===== src/rtl/spgd_dither_sequencer_pkg.sv =====
// Shared definitions for the SPGD dither sequencer: state encodings,
// sign-LFSR constants and a width-generic saturating adder.
package spgd_pkg;

    localparam logic [2:0] ST_IDLE     = 3'd0;
    localparam logic [2:0] ST_APPLY_P  = 3'd1;
    localparam logic [2:0] ST_SETTLE_P = 3'd2;
    localparam logic [2:0] ST_MEAS_P   = 3'd3;
    localparam logic [2:0] ST_APPLY_M  = 3'd4;
    localparam logic [2:0] ST_SETTLE_M = 3'd5;
    localparam logic [2:0] ST_MEAS_M   = 3'd6;
    localparam logic [2:0] ST_UPDATE   = 3'd7;

    // x^16 + x^14 + x^13 + x^11 + 1, shifting right: feedback = b0^b2^b3^b5
    localparam logic [15:0] LFSR_SEED = 16'hACE1;
    localparam logic [15:0] LFSR_TAPS = 16'h002D;

    // a + b computed one bit wider, clamped to a signed w-bit range.
    // Operands must already fit in 32 bits; callers truncate the result to w.
    function automatic logic signed [31:0] sat_add(input logic signed [31:0] a,
                                                   input logic signed [31:0] b,
                                                   input int w);
        logic signed [32:0] sum;
        logic signed [32:0] hi;
        logic signed [32:0] lo;
        sum = 33'(a) + 33'(b);
        hi  = (33'sd1 <<< (w - 1)) - 33'sd1;
        lo  = -(33'sd1 <<< (w - 1));
        if (sum > hi)
            return 32'(hi);
        else if (sum < lo)
            return 32'(lo);
        else
            return 32'(sum);
    endfunction

endpackage


===== src/rtl/spgd_dither_sequencer_if.sv =====
// Start/done handshake between the sequencer (master) and the ADC averager (slave).
interface spgd_dither_sequencer_if #(
    parameter int AVG_WIDTH = 24
);
    logic                        AVG_START;
    logic                        AVG_DONE;
    logic signed [AVG_WIDTH-1:0] AVG_DATA;

    modport master (output AVG_START, input AVG_DONE, input AVG_DATA);
    modport slave  (input AVG_START, output AVG_DONE, output AVG_DATA);
endinterface


===== src/rtl/spgd_dither_sequencer_sign_gen.sv =====
// Per-iteration dither sign source.
// SPGD_SEQ_LFSR_EN defined: 16-bit Fibonacci LFSR, bit0 -> s_A, bit1 -> s_B.
// SPGD_SEQ_LFSR_EN undefined: 2-bit iteration counter for deterministic bring-up.
// A sign bit of 1 means +1, 0 means -1. The source steps once per 'advance'.
module spgd_sign_gen
    import spgd_pkg::*;
(
    input  logic ADC_CLK,
    input  logic RST_N,
    input  logic advance,
    output logic s_A,
    output logic s_B
);

`ifdef SPGD_SEQ_LFSR_EN
    logic [15:0] lfsr_q, lfsr_d;

    // shift in the tap parity when an iteration completes
    always_comb begin
        lfsr_d = lfsr_q;
        if (advance)
            lfsr_d = {^(lfsr_q & LFSR_TAPS), lfsr_q[15:1]};
    end

    // LFSR register, restarts from the seed on reset
    always_ff @(posedge ADC_CLK or negedge RST_N) begin
        if (!RST_N) lfsr_q <= LFSR_SEED;
        else        lfsr_q <= lfsr_d;
    end

    assign s_A = lfsr_q[0];
    assign s_B = lfsr_q[1];
`else
    logic [1:0] cnt_q, cnt_d;

    // count completed iterations
    always_comb begin
        cnt_d = cnt_q;
        if (advance)
            cnt_d = cnt_q + 2'd1;
    end

    // iteration counter register
    always_ff @(posedge ADC_CLK or negedge RST_N) begin
        if (!RST_N) cnt_q <= 2'd0;
        else        cnt_q <= cnt_d;
    end

    assign s_A = cnt_q[0];
    assign s_B = cnt_q[1];
`endif

endmodule


===== src/rtl/spgd_dither_sequencer.sv =====
// SPGD iteration sequencer: dithers both DAC channels, requests one ADC
// average per polarity, then steps the base codes along the measured gradient.
// Sign source selected by SPGD_SEQ_LFSR_EN (see spgd_sign_gen).
//
//   state    | meaning
//   IDLE     | DACs hold base, waiting for ENABLE
//   APPLY_P  | load DAC = sat(base + s*dither)
//   SETTLE_P | wait SETTLE_CYCLES+1 cycles
//   MEAS_P   | pulse AVG_START, capture J+ on AVG_DONE
//   APPLY_M  | load DAC = sat(base - s*dither)
//   SETTLE_M | wait SETTLE_CYCLES+1 cycles
//   MEAS_M   | pulse AVG_START, capture J- on AVG_DONE
//   UPDATE   | base += s*step, DAC = base, pulse ITER_DONE
module spgd_dither_sequencer
    import spgd_pkg::*;
#(
    parameter int DAC_WIDTH    = 14,
    parameter int AVG_WIDTH    = 24,
    parameter int SETTLE_WIDTH = 16
) (
    input  logic                        ADC_CLK,
    input  logic                        RST_N,
    input  logic                        ENABLE,
    input  logic [DAC_WIDTH-2:0]        DITHER,
    input  logic [SETTLE_WIDTH-1:0]     SETTLE_CYCLES,
    input  logic [4:0]                  GAIN_SHIFT,
    spgd_dither_sequencer_if.master     avg_if,
    output logic signed [DAC_WIDTH-1:0] DACA_CODE_OUT,
    output logic signed [DAC_WIDTH-1:0] DACB_CODE_OUT,
    output logic signed [AVG_WIDTH:0]   DJ_OUT,
    output logic                        ITER_DONE,
    output logic                        BUSY,
    output logic [2:0]                  FSM_STATE
);

    logic [2:0]                  state_q, state_d;
    logic [SETTLE_WIDTH-1:0]     cnt_q, cnt_d;
    logic signed [DAC_WIDTH-1:0] base_a_q, base_a_d, base_b_q, base_b_d;
    logic signed [DAC_WIDTH-1:0] dac_a_q, dac_a_d, dac_b_q, dac_b_d;
    logic signed [AVG_WIDTH-1:0] jp_q, jp_d, jm_q, jm_d;
    logic signed [AVG_WIDTH:0]   dj_q, dj_d;
    logic                        start_q, start_d, done_q, done_d;

    logic                        s_a, s_b, advance;
    logic signed [31:0]          dith_w, off_a, off_b, step_w;
    logic signed [AVG_WIDTH:0]   jp_x, jm_x, dj_w, shifted_w;
    logic signed [DAC_WIDTH-1:0] app_a, app_b, upd_a, upd_b;

    spgd_sign_gen u_sign_gen (
        .ADC_CLK (ADC_CLK),
        .RST_N   (RST_N),
        .advance (advance),
        .s_A     (s_a),
        .s_B     (s_b)
    );

    // dithered codes for the current APPLY phase and the gradient step
    always_comb begin
        dith_w = signed'(32'(DITHER));
        off_a  = s_a ? dith_w : -dith_w;
        off_b  = s_b ? dith_w : -dith_w;
        if (state_q == ST_APPLY_M) begin
            off_a = -off_a;
            off_b = -off_b;
        end
        app_a = DAC_WIDTH'(sat_add(32'(base_a_q), off_a, DAC_WIDTH));
        app_b = DAC_WIDTH'(sat_add(32'(base_b_q), off_b, DAC_WIDTH));

        jp_x      = {jp_q[AVG_WIDTH-1], jp_q};
        jm_x      = {jm_q[AVG_WIDTH-1], jm_q};
        dj_w      = jp_x - jm_x;
        // shifts past the width leave only sign bits: 0 or -1
        shifted_w = dj_w >>> GAIN_SHIFT;
        step_w    = sat_add(32'(shifted_w), 32'sd0, DAC_WIDTH);
        upd_a     = DAC_WIDTH'(sat_add(32'(base_a_q), s_a ? step_w : -step_w, DAC_WIDTH));
        upd_b     = DAC_WIDTH'(sat_add(32'(base_b_q), s_b ? step_w : -step_w, DAC_WIDTH));
    end

    // sequencing FSM; dropping ENABLE returns the DACs to base without an update
    always_comb begin
        state_d  = state_q;
        cnt_d    = cnt_q;
        base_a_d = base_a_q;
        base_b_d = base_b_q;
        dac_a_d  = dac_a_q;
        dac_b_d  = dac_b_q;
        jp_d     = jp_q;
        jm_d     = jm_q;
        dj_d     = dj_q;
        start_d  = 1'b0;
        done_d   = 1'b0;
        advance  = 1'b0;
        case (state_q)
            ST_IDLE: begin
                if (ENABLE) state_d = ST_APPLY_P;
            end
            ST_APPLY_P, ST_APPLY_M: begin
                if (!ENABLE) begin
                    state_d = ST_IDLE;
                    dac_a_d = base_a_q;
                    dac_b_d = base_b_q;
                end else begin
                    dac_a_d = app_a;
                    dac_b_d = app_b;
                    cnt_d   = SETTLE_CYCLES;
                    state_d = (state_q == ST_APPLY_P) ? ST_SETTLE_P : ST_SETTLE_M;
                end
            end
            ST_SETTLE_P, ST_SETTLE_M: begin
                if (!ENABLE) begin
                    state_d = ST_IDLE;
                    dac_a_d = base_a_q;
                    dac_b_d = base_b_q;
                end else if (cnt_q == '0) begin
                    state_d = state_q + 3'd1;
                    start_d = 1'b1;
                end else begin
                    cnt_d = cnt_q - SETTLE_WIDTH'(1);
                end
            end
            ST_MEAS_P, ST_MEAS_M: begin
                if (!ENABLE) begin
                    state_d = ST_IDLE;
                    dac_a_d = base_a_q;
                    dac_b_d = base_b_q;
                end else if (avg_if.AVG_DONE && !start_q) begin
                    // a done pulse in the request cycle belongs to an older request
                    if (state_q == ST_MEAS_P) begin
                        jp_d    = avg_if.AVG_DATA;
                        state_d = ST_APPLY_M;
                    end else begin
                        jm_d    = avg_if.AVG_DATA;
                        state_d = ST_UPDATE;
                    end
                end
            end
            ST_UPDATE: begin
                base_a_d = upd_a;
                base_b_d = upd_b;
                dac_a_d  = upd_a;
                dac_b_d  = upd_b;
                dj_d     = dj_w;
                done_d   = 1'b1;
                advance  = 1'b1;
                state_d  = ENABLE ? ST_APPLY_P : ST_IDLE;
            end
            default: state_d = ST_IDLE;
        endcase
    end

    // state and datapath registers
    always_ff @(posedge ADC_CLK or negedge RST_N) begin
        if (!RST_N) begin
            state_q  <= ST_IDLE;
            cnt_q    <= '0;
            base_a_q <= '0;
            base_b_q <= '0;
            dac_a_q  <= '0;
            dac_b_q  <= '0;
            jp_q     <= '0;
            jm_q     <= '0;
            dj_q     <= '0;
            start_q  <= 1'b0;
            done_q   <= 1'b0;
        end else begin
            state_q  <= state_d;
            cnt_q    <= cnt_d;
            base_a_q <= base_a_d;
            base_b_q <= base_b_d;
            dac_a_q  <= dac_a_d;
            dac_b_q  <= dac_b_d;
            jp_q     <= jp_d;
            jm_q     <= jm_d;
            dj_q     <= dj_d;
            start_q  <= start_d;
            done_q   <= done_d;
        end
    end

    assign avg_if.AVG_START = start_q;
    assign DACA_CODE_OUT    = dac_a_q;
    assign DACB_CODE_OUT    = dac_b_q;
    assign DJ_OUT           = dj_q;
    assign ITER_DONE        = done_q;
    assign BUSY             = (state_q != ST_IDLE);
    assign FSM_STATE        = state_q;

endmodule

===== src/flat_wrapper.sv =====
// flat-port wrapper written by rule: the top's interface ports become plain ports
module spgd_dither_sequencer_flat import spgd_pkg::*;
#(
    parameter int DAC_WIDTH    = 14,
    parameter int AVG_WIDTH    = 24,
    parameter int SETTLE_WIDTH = 16
)
  (ADC_CLK, RST_N, ENABLE, DITHER, SETTLE_CYCLES, GAIN_SHIFT, DACA_CODE_OUT, DACB_CODE_OUT, DJ_OUT, ITER_DONE, BUSY, FSM_STATE, avg_if_AVG_START, avg_if_AVG_DONE, avg_if_AVG_DATA);
  spgd_dither_sequencer_if #(.AVG_WIDTH(AVG_WIDTH)) avg_if_i ();
  input  logic ADC_CLK;
  input  logic RST_N;
  input  logic ENABLE;
  input  logic [DAC_WIDTH-2:0] DITHER;
  input  logic [SETTLE_WIDTH-1:0] SETTLE_CYCLES;
  input  logic [4:0] GAIN_SHIFT;
  output logic signed [DAC_WIDTH-1:0] DACA_CODE_OUT;
  output logic signed [DAC_WIDTH-1:0] DACB_CODE_OUT;
  output logic signed [AVG_WIDTH:0] DJ_OUT;
  output logic ITER_DONE;
  output logic BUSY;
  output logic [2:0] FSM_STATE;
  output wire logic [$bits(avg_if_i.AVG_START)-1:0] avg_if_AVG_START;
  input wire logic [$bits(avg_if_i.AVG_DONE)-1:0] avg_if_AVG_DONE;
  input wire logic [$bits(avg_if_i.AVG_DATA)-1:0] avg_if_AVG_DATA;
  assign avg_if_AVG_START = avg_if_i.AVG_START;
  assign avg_if_i.AVG_DONE = avg_if_AVG_DONE;
  assign avg_if_i.AVG_DATA = avg_if_AVG_DATA;
  spgd_dither_sequencer #(.DAC_WIDTH(DAC_WIDTH), .AVG_WIDTH(AVG_WIDTH), .SETTLE_WIDTH(SETTLE_WIDTH)) u_core (.ADC_CLK(ADC_CLK), .RST_N(RST_N), .ENABLE(ENABLE), .DITHER(DITHER), .SETTLE_CYCLES(SETTLE_CYCLES), .GAIN_SHIFT(GAIN_SHIFT), .avg_if(avg_if_i), .DACA_CODE_OUT(DACA_CODE_OUT), .DACB_CODE_OUT(DACB_CODE_OUT), .DJ_OUT(DJ_OUT), .ITER_DONE(ITER_DONE), .BUSY(BUSY), .FSM_STATE(FSM_STATE));
endmodule

===== config.mk =====
export PLATFORM = asap7
export DESIGN_NAME = spgd_dither_sequencer_flat
export DESIGN_NICKNAME = d
export VERILOG_FILES = /design/src/rtl/spgd_dither_sequencer_pkg.sv /design/src/rtl/spgd_dither_sequencer_if.sv /design/src/rtl/spgd_dither_sequencer_sign_gen.sv /design/src/rtl/spgd_dither_sequencer.sv /design/src/flat_wrapper.sv
export SDC_FILE = /design/constraint.sdc
export NUM_CORES = 1
export LEC_CHECK = 0
export BUFFER_PORTS_ARGS = -buffer_cell BUFx2_ASAP7_75t_R
export CAP_MARGIN = 20
export CORE_ASPECT_RATIO = 0.8
export CORE_MARGIN = 1.2
export CORE_UTILIZATION = 55
export CORNER = WC
export CTS_CLUSTER_SIZE = 28
export DETAILED_ROUTE_END_ITERATION = 8
export HOLD_SLACK_MARGIN = 3.0
export MAX_ROUTING_LAYER = M5
export PLACE_DENSITY = 0.75
export SLEW_MARGIN = 20
export SYNTH_ARGS = -nofsm -noshare
export SYNTH_HDL_FRONTEND = slang
export SYNTH_SLANG_ARGS = --single-unit

===== constraint.sdc =====
# times in ps, capacitances in fF
create_clock -name ADC_CLK -period 2490 [get_ports ADC_CLK]
set_clock_uncertainty 5 [all_clocks]
set_input_delay 249 -clock ADC_CLK [delete_from_list [all_inputs] [get_ports ADC_CLK]]
set_output_delay 249 -clock ADC_CLK [all_outputs]
set_load 1 [all_outputs]

==> impl_metrics.env, run 1 <==
export IMPL_via_per_inst=8.70
export IMPL_vias=19900
export IMPL_post_cts_setup_buffers=0
export IMPL_row_count=69
export IMPL_die_area_sq_um=561
export IMPL_rsz0062_at_grt="false"
export IMPL_maxSlewHeadroom_pct=23.7
export IMPL_critPathLaunchType="flop"
export IMPL_synthArstFlopShare_pct=100
export IMPL_ys_seq_area_share_pct=23.2
export IMPL_antenna_left=0
export IMPL_power_leakage_nw=2850
export IMPL_synth_top_area_share_pct=23.2
export IMPL_max_freq_mhz=484
export IMPL_die_w_um=26.2
export IMPL_cts_root_buf="BUFx8"
export IMPL_slowest_delay_ps=129
export IMPL_critPathRequiredTime_ps=2567
export IMPL_diodes=0
export IMPL_initialDrtViolationCount=510
export IMPL_vdd_drop_max_v=0.00105
export IMPL_min_path_type="flop to flop"
export IMPL_totalWireLength_um=6010
export IMPL_cp_max_fo=18
export IMPL_tns_ps=0
export IMPL_critPathCaptureType="flop"
export IMPL_cp_slowest_cell="AO221x1"
export IMPL_cts_buffers=17
export IMPL_fin_crit_sh_pct=83.1
export IMPL_max_cap_violations=0
export IMPL_tritoncts="done"
export IMPL_routabilityCongestion=0.696
export IMPL_status="completed"
export IMPL_io_pins=121
export IMPL_grt_max_degree=70
export IMPL_synth_area_sq_um=249
export IMPL_cp_num_buf_inv=3
export IMPL_synth_seq_cells=152
export IMPL_hold_viol_final=0
export IMPL_first_pass_iters=6
export IMPL_p_switching_w=0.000323
export IMPL_crit_type="flop to flop"
export IMPL_clk_pin_slew_ps=21
export IMPL_yosys_top_cells_area="DFFASRHQNx1 (23%), XNOR2x2 (7.9%), AO21x1 (7.6%), AND2x2 (4.8%), OA21x2 (4.3%)"
export IMPL_clockBufferDepth=2
export IMPL_seqPwrFrac_pct=16.2
export IMPL_cp_data_arrival_time_ps=2145
export IMPL_coreArea_sq_um=442
export IMPL_first_global_vias=17300
export IMPL_cts_sinks=152
export IMPL_start_util_pct=56.3
export IMPL_worstMarginPinSlew_ps=244
export IMPL_wire_per_inst_um=2.62
export IMPL_grt_use_total_pct=16.6
export IMPL_cts_htree_levels=4
export IMPL_numPortBuffers=120
export IMPL_yosys_warnings=1
export IMPL_p_int_w=0.000401
export IMPL_yosysTopAreaCell="DFFASRHQNx1"
export IMPL_dp_hpwl_um=4640
export IMPL_power_density_mw_per_mm2=2720
export IMPL_drc=0
export IMPL_overflow=0
export IMPL_synth_area_per_cell_sq_um=0.128
export IMPL_drive_gt1_share_pct=39.6
export IMPL_hold_buffers=0
export IMPL_setup_viol=0
export IMPL_crit_family="simple AND/OR/NAND/NOR gates"
export IMPL_pwr_share_clk_pct=9.4
export IMPL_synthCells=1949
export IMPL_post_cts_resized=0
export IMPL_comb_power_share_pct=74.4
export IMPL_switching_share_pct=44.5
export IMPL_period_needed_ps=2068
export IMPL_cpMostUsedCell="FAx1"
export IMPL_syn_to_final_growth_pct=7.65
export IMPL_synth_cell_types=48
export IMPL_layout_nets=2214
export IMPL_grt_pass1_wl_um=9210
export IMPL_die_y_um=21.4
export IMPL_slew_viol_final=0
export IMPL_synth_main_ff_cell="DFFASRHQNx1"
export IMPL_hold_ws_ps=77.6
export IMPL_insertion_delay_ps=120
==> Yosys cell counts, types with 4 or more instances <==
cell and count:
OR5x1 6, AO211x2 12, AOI22x1 17, XOR2x2 28, OR3x1 67, BUFx3 6
OAI21x1 37, AND5x1 10, AO22x1 30, XNOR2x2 123, DFFASRHQNx1 152, OR2x2 54
AO221x1 41, MAJx2 73, OR4x1 24, AO31x2 16, INVx1 152, NOR2x1 103
AO21x1 215, AND4x1 17, FAx1 10, OA211x2 81, OA22x2 7, AND3x1 68
BUFx6f 4, OA21x2 105, OA31x2 29, BUFx2 107, AOI21x1 40, XNOR2x1 4
AO32x1 18, AND2x2 137, NOR3x1 10, AOI221x1 12, NAND3x1 18, NAND2x1 91
AOI211x1 9
==> worst paths after layout <==
path,from,to,slack [ps],depth (start not counted)
worst max-delay path,u_core.jm_q[16]$_DFFE_PN0P_,u_core.base_a_q[0]$_DFFE_PN0P_,422,32
worst min-delay path,u_core.DJ_OUT[9]$_DFFE_PN0P_,u_core.DJ_OUT[9]$_DFFE_PN0P_,78,1
worst max register to register,u_core.jm_q[16]$_DFFE_PN0P_,u_core.base_a_q[0]$_DFFE_PN0P_,422,32
worst min register to register,u_core.DJ_OUT[9]$_DFFE_PN0P_,u_core.DJ_OUT[9]$_DFFE_PN0P_,78,1
max in group asynchronous,RST_N,u_core.base_a_q[10]$_DFFE_PN0P_,2002,3
min in group asynchronous,RST_N,u_core.jm_q[12]$_DFFE_PN0P_,131,1
==> per-stage QoR <==
step	cells	instance area [sq um]	power [W]	worst slack, ps	utilization, %
2_1_floorplan	2100	255	0.000591	698	-
3_3_place_gp	2261	261	0.000647	492	59.1
3_5_place_dp	2261	261	0.000652	459	59.1
4_1_cts	2293	268	0.000722	449	60.6
5_1_grt	2293	268	0.000753	363	60.6
6_report	2293	268	0.000727	422	60.6
==> routing by layer <==
metal	wire length, um	vias to the layer above	GRT usage [%]	share of wire [%]
M1	-	7208	-	-
M2	2300	11000	32.0	38
M3	2750	1585	23.7	46
M4	834	161	4.65	14
M5	123	0	2.00	2.0
M6	0	0	-	0
M7	0	-	-	0
==> placed cells by master (no fill, tap or decap), drive strengths merged, types with 70 or more instances in the layout <==
cell | synthesis | layout
OA21 | 105 | 105
DFFASRHQN | 152 | 152
AND2 | 137 | 137
TIEHI | 1 | 152
NAND2 | 91 | 91
NOR2 | 103 | 103
INV | 152 | 160
AND3 | 70 | 70
OA211 | 81 | 81
BUF | 118 | 165
AO21 | 217 | 217
XNOR2 | 127 | 127
MAJ | 73 | 73
==> power groups by stage <==
stage / Clock [W] / Sequential [W] / Combinational, W
6_report: 0.0000686 / 0.000118 / 0.000541
5_1_grt: 0.0000710 / 0.000120 / 0.000562
4_1_cts: 0.0000689 / 0.000118 / 0.000536
3_5_place_dp: 0 / 0.000119 / 0.000534
3_3_place_gp: 0 / 0.000118 / 0.000528
2_1_floorplan: 0 / 0.000108 / 0.000483
==> kinds of logic (layout without fill, tap and decap cells) <==
logic type	count (synthesis)	after routing	synth area share, %
adders and majority gates	83	83	4.67
AOI/OAI and AO/OA	680	680	33.0
xor gates and xnor gates	155	155	10.0
and+or+nand+nor	608	608	22.8
DFF	152	152	23.2
other	1	152	0.0176
buffers and inverters	270	325	6.30
==> state kept, by name, indices dropped and copies added, names as in the netlist <==
signal,count
u_core.base_a_q,14
u_core.DACA_CODE_OUT,14
u_core.base_b_q,14
u_core.u_sign_gen.cnt_q,2
u_core.jm_q,24
u_core.DACB_CODE_OUT,14
u_core.cnt_q,16
u_core.jp_q,24
u_core.FSM_STATE,3
u_core.avg_if.AVG_START,1
u_core.DJ_OUT,25
u_core.ITER_DONE,1
==> layout make-up <==
class	count	area, sq um
tie cells	152	6.65
flip-flops and latches	152	57.6
clock inverters	8	0.773
well taps	138	4.02
multi-input cells	1526	175
inverters	152	6.66
repair buffers	141	10.5
fillers	2430	174
clock buffers	24	6.15
(Power assumes the default switching activity.)
==> run 2: changes to the inputs <==
clock period = 2070 ps   (was 2490 ps; I/O delays follow)
==> run 2 against run 1 <==
  * Final area up 0.67%
  * Fmax rose by 3.1%
  * Register-to-register slack lost 360 ps
  * Clock-buffer cell count fell by 4
  * Sequential cell count did not move
  * Worst hold slack worse by 1.1 ps
  * Clock power up 23%
  * Sequential share of layout area fell by 0.14 points
  * Critical path type unchanged
  * Critical endpoint is now u_core.DACA_CODE_OUT[0]$_DFFE_PN0P_
  * Largest power group unchanged
==> impl_metrics.env, run 2 (synthesis gave the netlist of run 1 again) <==
export IMPL_r2r_slack_ps=63
export IMPL_critPathCaptureType="flop"
export IMPL_r2r_start="u_core.jm_q[16]$_DFFE_PN0P_"
export IMPL_maxSlewHeadroom_pct=25.3
export IMPL_comb_power_share_pct=74.3
export IMPL_die_w_um=26.2
export IMPL_drive_gt1_share_pct=39.7
export IMPL_slew_viol_final=0
export IMPL_p_int_w=0.000482
export IMPL_worstMarginPinSlew_ps=239
export IMPL_clk_pin_slew_ps=21
export IMPL_numPortBuffers=120
export IMPL_io_pins=121
export IMPL_fin_crit_sh_pct=96.9
export IMPL_totalWireLength_um=6010
export IMPL_initialDrtViolationCount=544
export IMPL_tns_ps=0
export IMPL_insertion_delay_ps=121
export IMPL_dp_hpwl_um=4640
export IMPL_antenna_left=0
export IMPL_p_switching_w=0.000393
export IMPL_holdCritStartpoint="u_core.DJ_OUT[6]$_DFFE_PN0P_"
export IMPL_critPathLaunchType="flop"
export IMPL_post_cts_setup_buffers=0
export IMPL_overflow=0
export IMPL_pwr_share_clk_pct=9.6
export IMPL_drc=0
export IMPL_cts_root_buf="BUFx8"
export IMPL_rsz0062_at_grt="false"
export IMPL_syn_to_final_growth_pct=8.37
export IMPL_final_cell_area_sq_um=270
export IMPL_min_path_type="flop to flop"
export IMPL_max_cap_violations=0
export IMPL_period_needed_ps=2007
export IMPL_diodes=0
export IMPL_first_global_vias=17000
export IMPL_via_per_inst=8.69
export IMPL_whs_endpoint="u_core.DJ_OUT[6]$_DFFE_PN0P_"
export IMPL_clockBufferDepth=2
export IMPL_critPathRequiredTime_ps=2148
export IMPL_status="completed"
export IMPL_wire_per_inst_um=2.62
export IMPL_max_freq_mhz=498
export IMPL_cts_buffers=17
export IMPL_hold_viol_final=0
export IMPL_cts_htree_levels=4
export IMPL_switching_share_pct=44.7
export IMPL_grt_pass1_wl_um=9110
export IMPL_die_area_sq_um=561
export IMPL_grt_max_degree=80
export IMPL_vdd_drop_max_v=0.00133
export IMPL_worst_r2r_endpoint="u_core.DACA_CODE_OUT[0]$_DFFE_PN0P_"
export IMPL_first_pass_iters=6
export IMPL_largest_reg_flops=25
export IMPL_routabilityCongestion=0.704
export IMPL_setup_viol=0
export IMPL_final_common_cell="AO21x1"
export IMPL_cp_data_arrival_time_ps=2085
export IMPL_cts_sinks=152
export IMPL_grt_use_total_pct=16.4
export IMPL_seqPwrFrac_pct=16.1
export IMPL_hold_depth=1
export IMPL_post_cts_resized=0
export IMPL_die_y_um=21.4
export IMPL_total_power_w=0.000878
export IMPL_coreArea_sq_um=442
export IMPL_power_leakage_nw=2860
export IMPL_instances_no_fill=2297
export IMPL_cp_slowest_cell="DFFASRHQNx1"
export IMPL_hold_buffers=0
export IMPL_layout_common_cells="AO21x1 (214), DFFASRHQNx1 (152), TIEHIx1 (152)"
export IMPL_vias=20000
export IMPL_start_util_pct=56.3
export IMPL_crit_type="flop to flop"
export IMPL_tritoncts="done"
export IMPL_reg2reg_depth=34
export IMPL_power_density_mw_per_mm2=3260
export IMPL_cp_max_fo=18
export IMPL_layout_nets=2218
export IMPL_place_area_sq_um=261
export IMPL_fin_util_pct=61.0
export IMPL_row_count=69
export IMPL_slowest_delay_ps=127
export IMPL_dp_cells=2263
==> run 2: cell count changes in the layout (fill, tap and decap cells not counted) <==
cell          before  now
BUFx12             0    2
BUFx2            140  139
BUFx3              2    3
BUFx5              2    1
BUFx8              3    2
CKINVDCx5p33       0    1
CKINVDCx6p67       0    4
INVx6              3    2
==> run 2: per-layer routing <==
metal	global-route usage [%]	wire [um]	up-vias
M1	-	-	7219
M2	31.6	2280	11000
M3	23.6	2760	1612
M4	4.43	827	161
M5	2.19	145	0
M6	-	0	0
M7	-	0	-
==> run 2: how the worst max path moves through the flow <==
stage | from | to | slack, ps | depth (start not counted)
CTS | u_core.jm_q[16]$_DFFE_PN0P_ | u_core.DACA_CODE_OUT[0]$_DFFE_PN0P_ | 96 | 34
global route | u_core.jm_q[16]$_DFFE_PN0P_ | u_core.DACA_CODE_OUT[0]$_DFFE_PN0P_ | 19 | 34
global placement | u_core.jm_q[16]$_DFFE_PN0P_ | u_core.DACA_CODE_OUT[0]$_DFFE_PN0P_ | 163 | 34
finish | u_core.jm_q[16]$_DFFE_PN0P_ | u_core.DACA_CODE_OUT[0]$_DFFE_PN0P_ | 63 | 34
floorplan | u_core.jm_q[16]$_DFFE_PN0P_ | u_core.DACA_CODE_OUT[0]$_DFFE_PN0P_ | 278 | 34
detailed placement | u_core.jm_q[16]$_DFFE_PN0P_ | u_core.DACA_CODE_OUT[0]$_DFFE_PN0P_ | 111 | 34
==> run 2: area by class of cell <==
class | instances | area [sq um]
multi-input combinational | 1526 | 175
clock inverter | 12 | 2.38
clock buffer | 20 | 5.76
tie | 152 | 6.65
fill | 2286 | 172
timing repair buffer | 145 | 11.1
sequential | 152 | 57.6
inverter | 152 | 6.66
tap | 138 | 4.02
==> run 2: worst max-delay path, delay by kind of cell, from the launching register on <==
| family | cells | cell delay [ps] |
|---|---|---|
| adder cells (fa/ha/maj) | 5 | 312 |
| flip-flops | 1 | 127 |
| AND/OR/NAND/NOR | 9 | 501 |
| buffers and inverters | 2 | 107 |
| AO/OA/AOI/OAI | 16 | 726 |
| XOR/XNOR | 2 | 175 |
==> run 2: through the flow <==
stage                     worst slack (ps)  hold WS [ps]
after floorplan                        278          74.0
after global placement                 163          77.2
after detailed placement               111          77.5
after CTS                             96.1          77.4
after global routing                  19.4          78.4
final                                 63.2          76.5
==> run 2: power by group through the flow <==
stage,logic (W),clock network [W],registers [W]
finish,0.000652,0.0000843,0.000142
global route,0.000676,0.0000876,0.000144
CTS,0.000645,0.0000850,0.000142
detailed placement,0.000642,0,0.000143
global placement,0.000637,0,0.000142
floorplan,0.000581,0,0.000130
==> run 3: changes to the inputs <==
CELL_PAD_IN_SITES_DETAIL_PLACEMENT = 0   (was not set)
CELL_PAD_IN_SITES_GLOBAL_PLACEMENT = 1   (was not set)
CORE_UTILIZATION = 50   (was 55)
PLACE_DENSITY = not set   (was 0.75)
PLACE_DENSITY_LB_ADDON = 0.1   (was not set)
clock period = 2280 ps   (was 2070 ps; I/O delays follow)
==> run 3 against run 2 <==
  * Clock-buffer cell count down 1
  * Sequential share of layout area about the same
  * Clock power down 7.6%
  * Via count down 0.67%
  * Setup slack better by 130 ps
  * Wire length up 5.4%
  * First-iteration DRC count down 4.4%
  * Largest power group unchanged
  * Highest routed layer unchanged
  * Die area up 9.0%
==> impl_metrics.env, run 3 (synthesis gave the netlist of run 1 again) <==
export IMPL_status="completed"
export IMPL_post_cts_resized=0
export IMPL_m2_usage_pct=32.5
export IMPL_grt_pass1_wl_um=9590
export IMPL_hold_buffers=0
export IMPL_largest_reg_flops=25
export IMPL_cp_slowest_cell="AO221x1"
export IMPL_dp_hpwl_um=4930
export IMPL_grt_use_total_pct=16.1
export IMPL_final_common_cell="AO21x1"
export IMPL_fin_ws_ps=195
export IMPL_io_pins=121
export IMPL_cp_data_arrival_time_ps=2165
export IMPL_vias=19800
export IMPL_coreArea_sq_um=490
export IMPL_first_global_vias=17000
export IMPL_post_cts_setup_buffers=0
export IMPL_period_needed_ps=2085
export IMPL_power_leakage_nw=2870
export IMPL_die_y_um=22.3
export IMPL_totalWireLength_um=6340
export IMPL_hold_viol_final=0
export IMPL_tritoncts="done"
export IMPL_vdd_drop_max_v=0.000845
export IMPL_critPathRequiredTime_ps=2360
export IMPL_initialDrtViolationCount=520
export IMPL_slew_viol_final=0
export IMPL_die_w_um=27.3
export IMPL_cts_root_buf="BUFx8"
export IMPL_insertion_delay_ps=122
export IMPL_grt_busiest_layer="M2"
export IMPL_cts_buffers=17
export IMPL_clk_pin_slew_ps=22
export IMPL_cpMostUsedCell="FAx1"
export IMPL_clockBufferDepth=2
export IMPL_cp_num_buf_inv=3
export IMPL_r2r_slack_ps=195
export IMPL_slowest_delay_ps=132
export IMPL_routabilityCongestion=0.693
export IMPL_drive_gt1_share_pct=39.6
export IMPL_grt_m3_usage_pct=21.6
export IMPL_grt_max_degree=80
export IMPL_wire_per_inst_um=2.75
export IMPL_place_ws_ps=228
export IMPL_start_util_pct=50.8
export IMPL_layout_nets=2214
export IMPL_crit_family="simple AND/OR/NAND/NOR gates"
export IMPL_max_cap_violations=0
export IMPL_diodes=0
export IMPL_row_count=73
export IMPL_critPathCaptureType="flop"
export IMPL_power_density_mw_per_mm2=2970
export IMPL_holdCritStartpoint="u_core.DJ_OUT[9]$_DFFE_PN0P_"
export IMPL_critPathLaunchType="flop"
export IMPL_antenna_left=0
export IMPL_worstMarginPinSlew_ps=245
export IMPL_crit_type="flop to flop"
export IMPL_first_pass_iters=4
export IMPL_cp_max_fo=18
export IMPL_cts_sinks=152
export IMPL_rsz0062_at_grt="false"
export IMPL_maxSlewHeadroom_pct=23.6
export IMPL_r2r_start="u_core.jm_q[16]$_DFFE_PN0P_"
export IMPL_globalRoutem4Util_pct=4.63
export IMPL_via_per_inst=8.62
export IMPL_die_area_sq_um=611
export IMPL_tns_ps=0
export IMPL_drc=0
export IMPL_crit_path_start="u_core.jm_q[16]$_DFFE_PN0P_"
export IMPL_cts_htree_levels=4
export IMPL_syn_to_final_growth_pct=8.38
export IMPL_numPortBuffers=120
export IMPL_layout_common_cells="AO21x1 (214), DFFASRHQNx1 (152), TIEHIx1 (152)"
export IMPL_total_power_w=0.000800
export IMPL_fin_crit_sh_pct=91.5
export IMPL_overflow=0
export IMPL_setup_viol=0
export IMPL_max_freq_mhz=480
export IMPL_min_path_type="flop to flop"
run 3: final cells by class:
cell class              count  area [sq um]
repair buffers            141          10.7
flip-flops and latches    152          57.6
clock inverters            13          2.58
well taps                 146          4.26
clock buffers              19          5.66
fillers                  2718           220
inverters                 152          6.66
tie cells                 152          6.65
multi-input cells        1526           175
run 3: final timing paths:
| path | end | depth (start not counted) |
|---|---|---|
| worst min register to register | u_core.DJ_OUT[9]$_DFFE_PN0P_ | 1 |
| worst max register to register | u_core.base_a_q[0]$_DFFE_PN0P_ | 32 |
| worst min-delay path | u_core.DJ_OUT[9]$_DFFE_PN0P_ | 1 |
| min in group asynchronous | u_core.DACA_CODE_OUT[10]$_DFFE_PN0P_ | 1 |
| worst max-delay path | u_core.base_a_q[0]$_DFFE_PN0P_ | 32 |
| max in group asynchronous | u_core.jp_q[9]$_DFFE_PN0P_ | 2 |
run 3: power by group:
part | switching [W] | internal [W] | total [W]
clock network | 0.0000326 | 0.0000451 | 0.0000779
registers | 0.0000319 | 0.0000962 | 0.000128
logic | 0.000295 | 0.000296 | 0.000594
run 3: routing by layer:
layer	routed length, um	vias up	share of wire [%]
M5	104	0	1.6
M4	746	125	12
M2	2690	11200	42
M6	0	0	0
M1	-	7210	-
M7	0	-	0
M3	2800	1295	44
run 3: through the flow:
| step | instance area (sq um) | instances | hold slack, ps | util, % |
|---|---|---|---|---|
| 5_1_grt | 270 | 2301 | 79.6 | 55.1 |
| 2_1_floorplan | 255 | 2100 | 74.0 | - |
| 3_3_place_gp | 261 | 2267 | 77.4 | 53.3 |
| 6_report | 270 | 2301 | 76.7 | 55.1 |
| 4_1_cts | 269 | 2299 | 77.5 | 55.0 |
| 3_5_place_dp | 261 | 2267 | 77.8 | 53.3 |
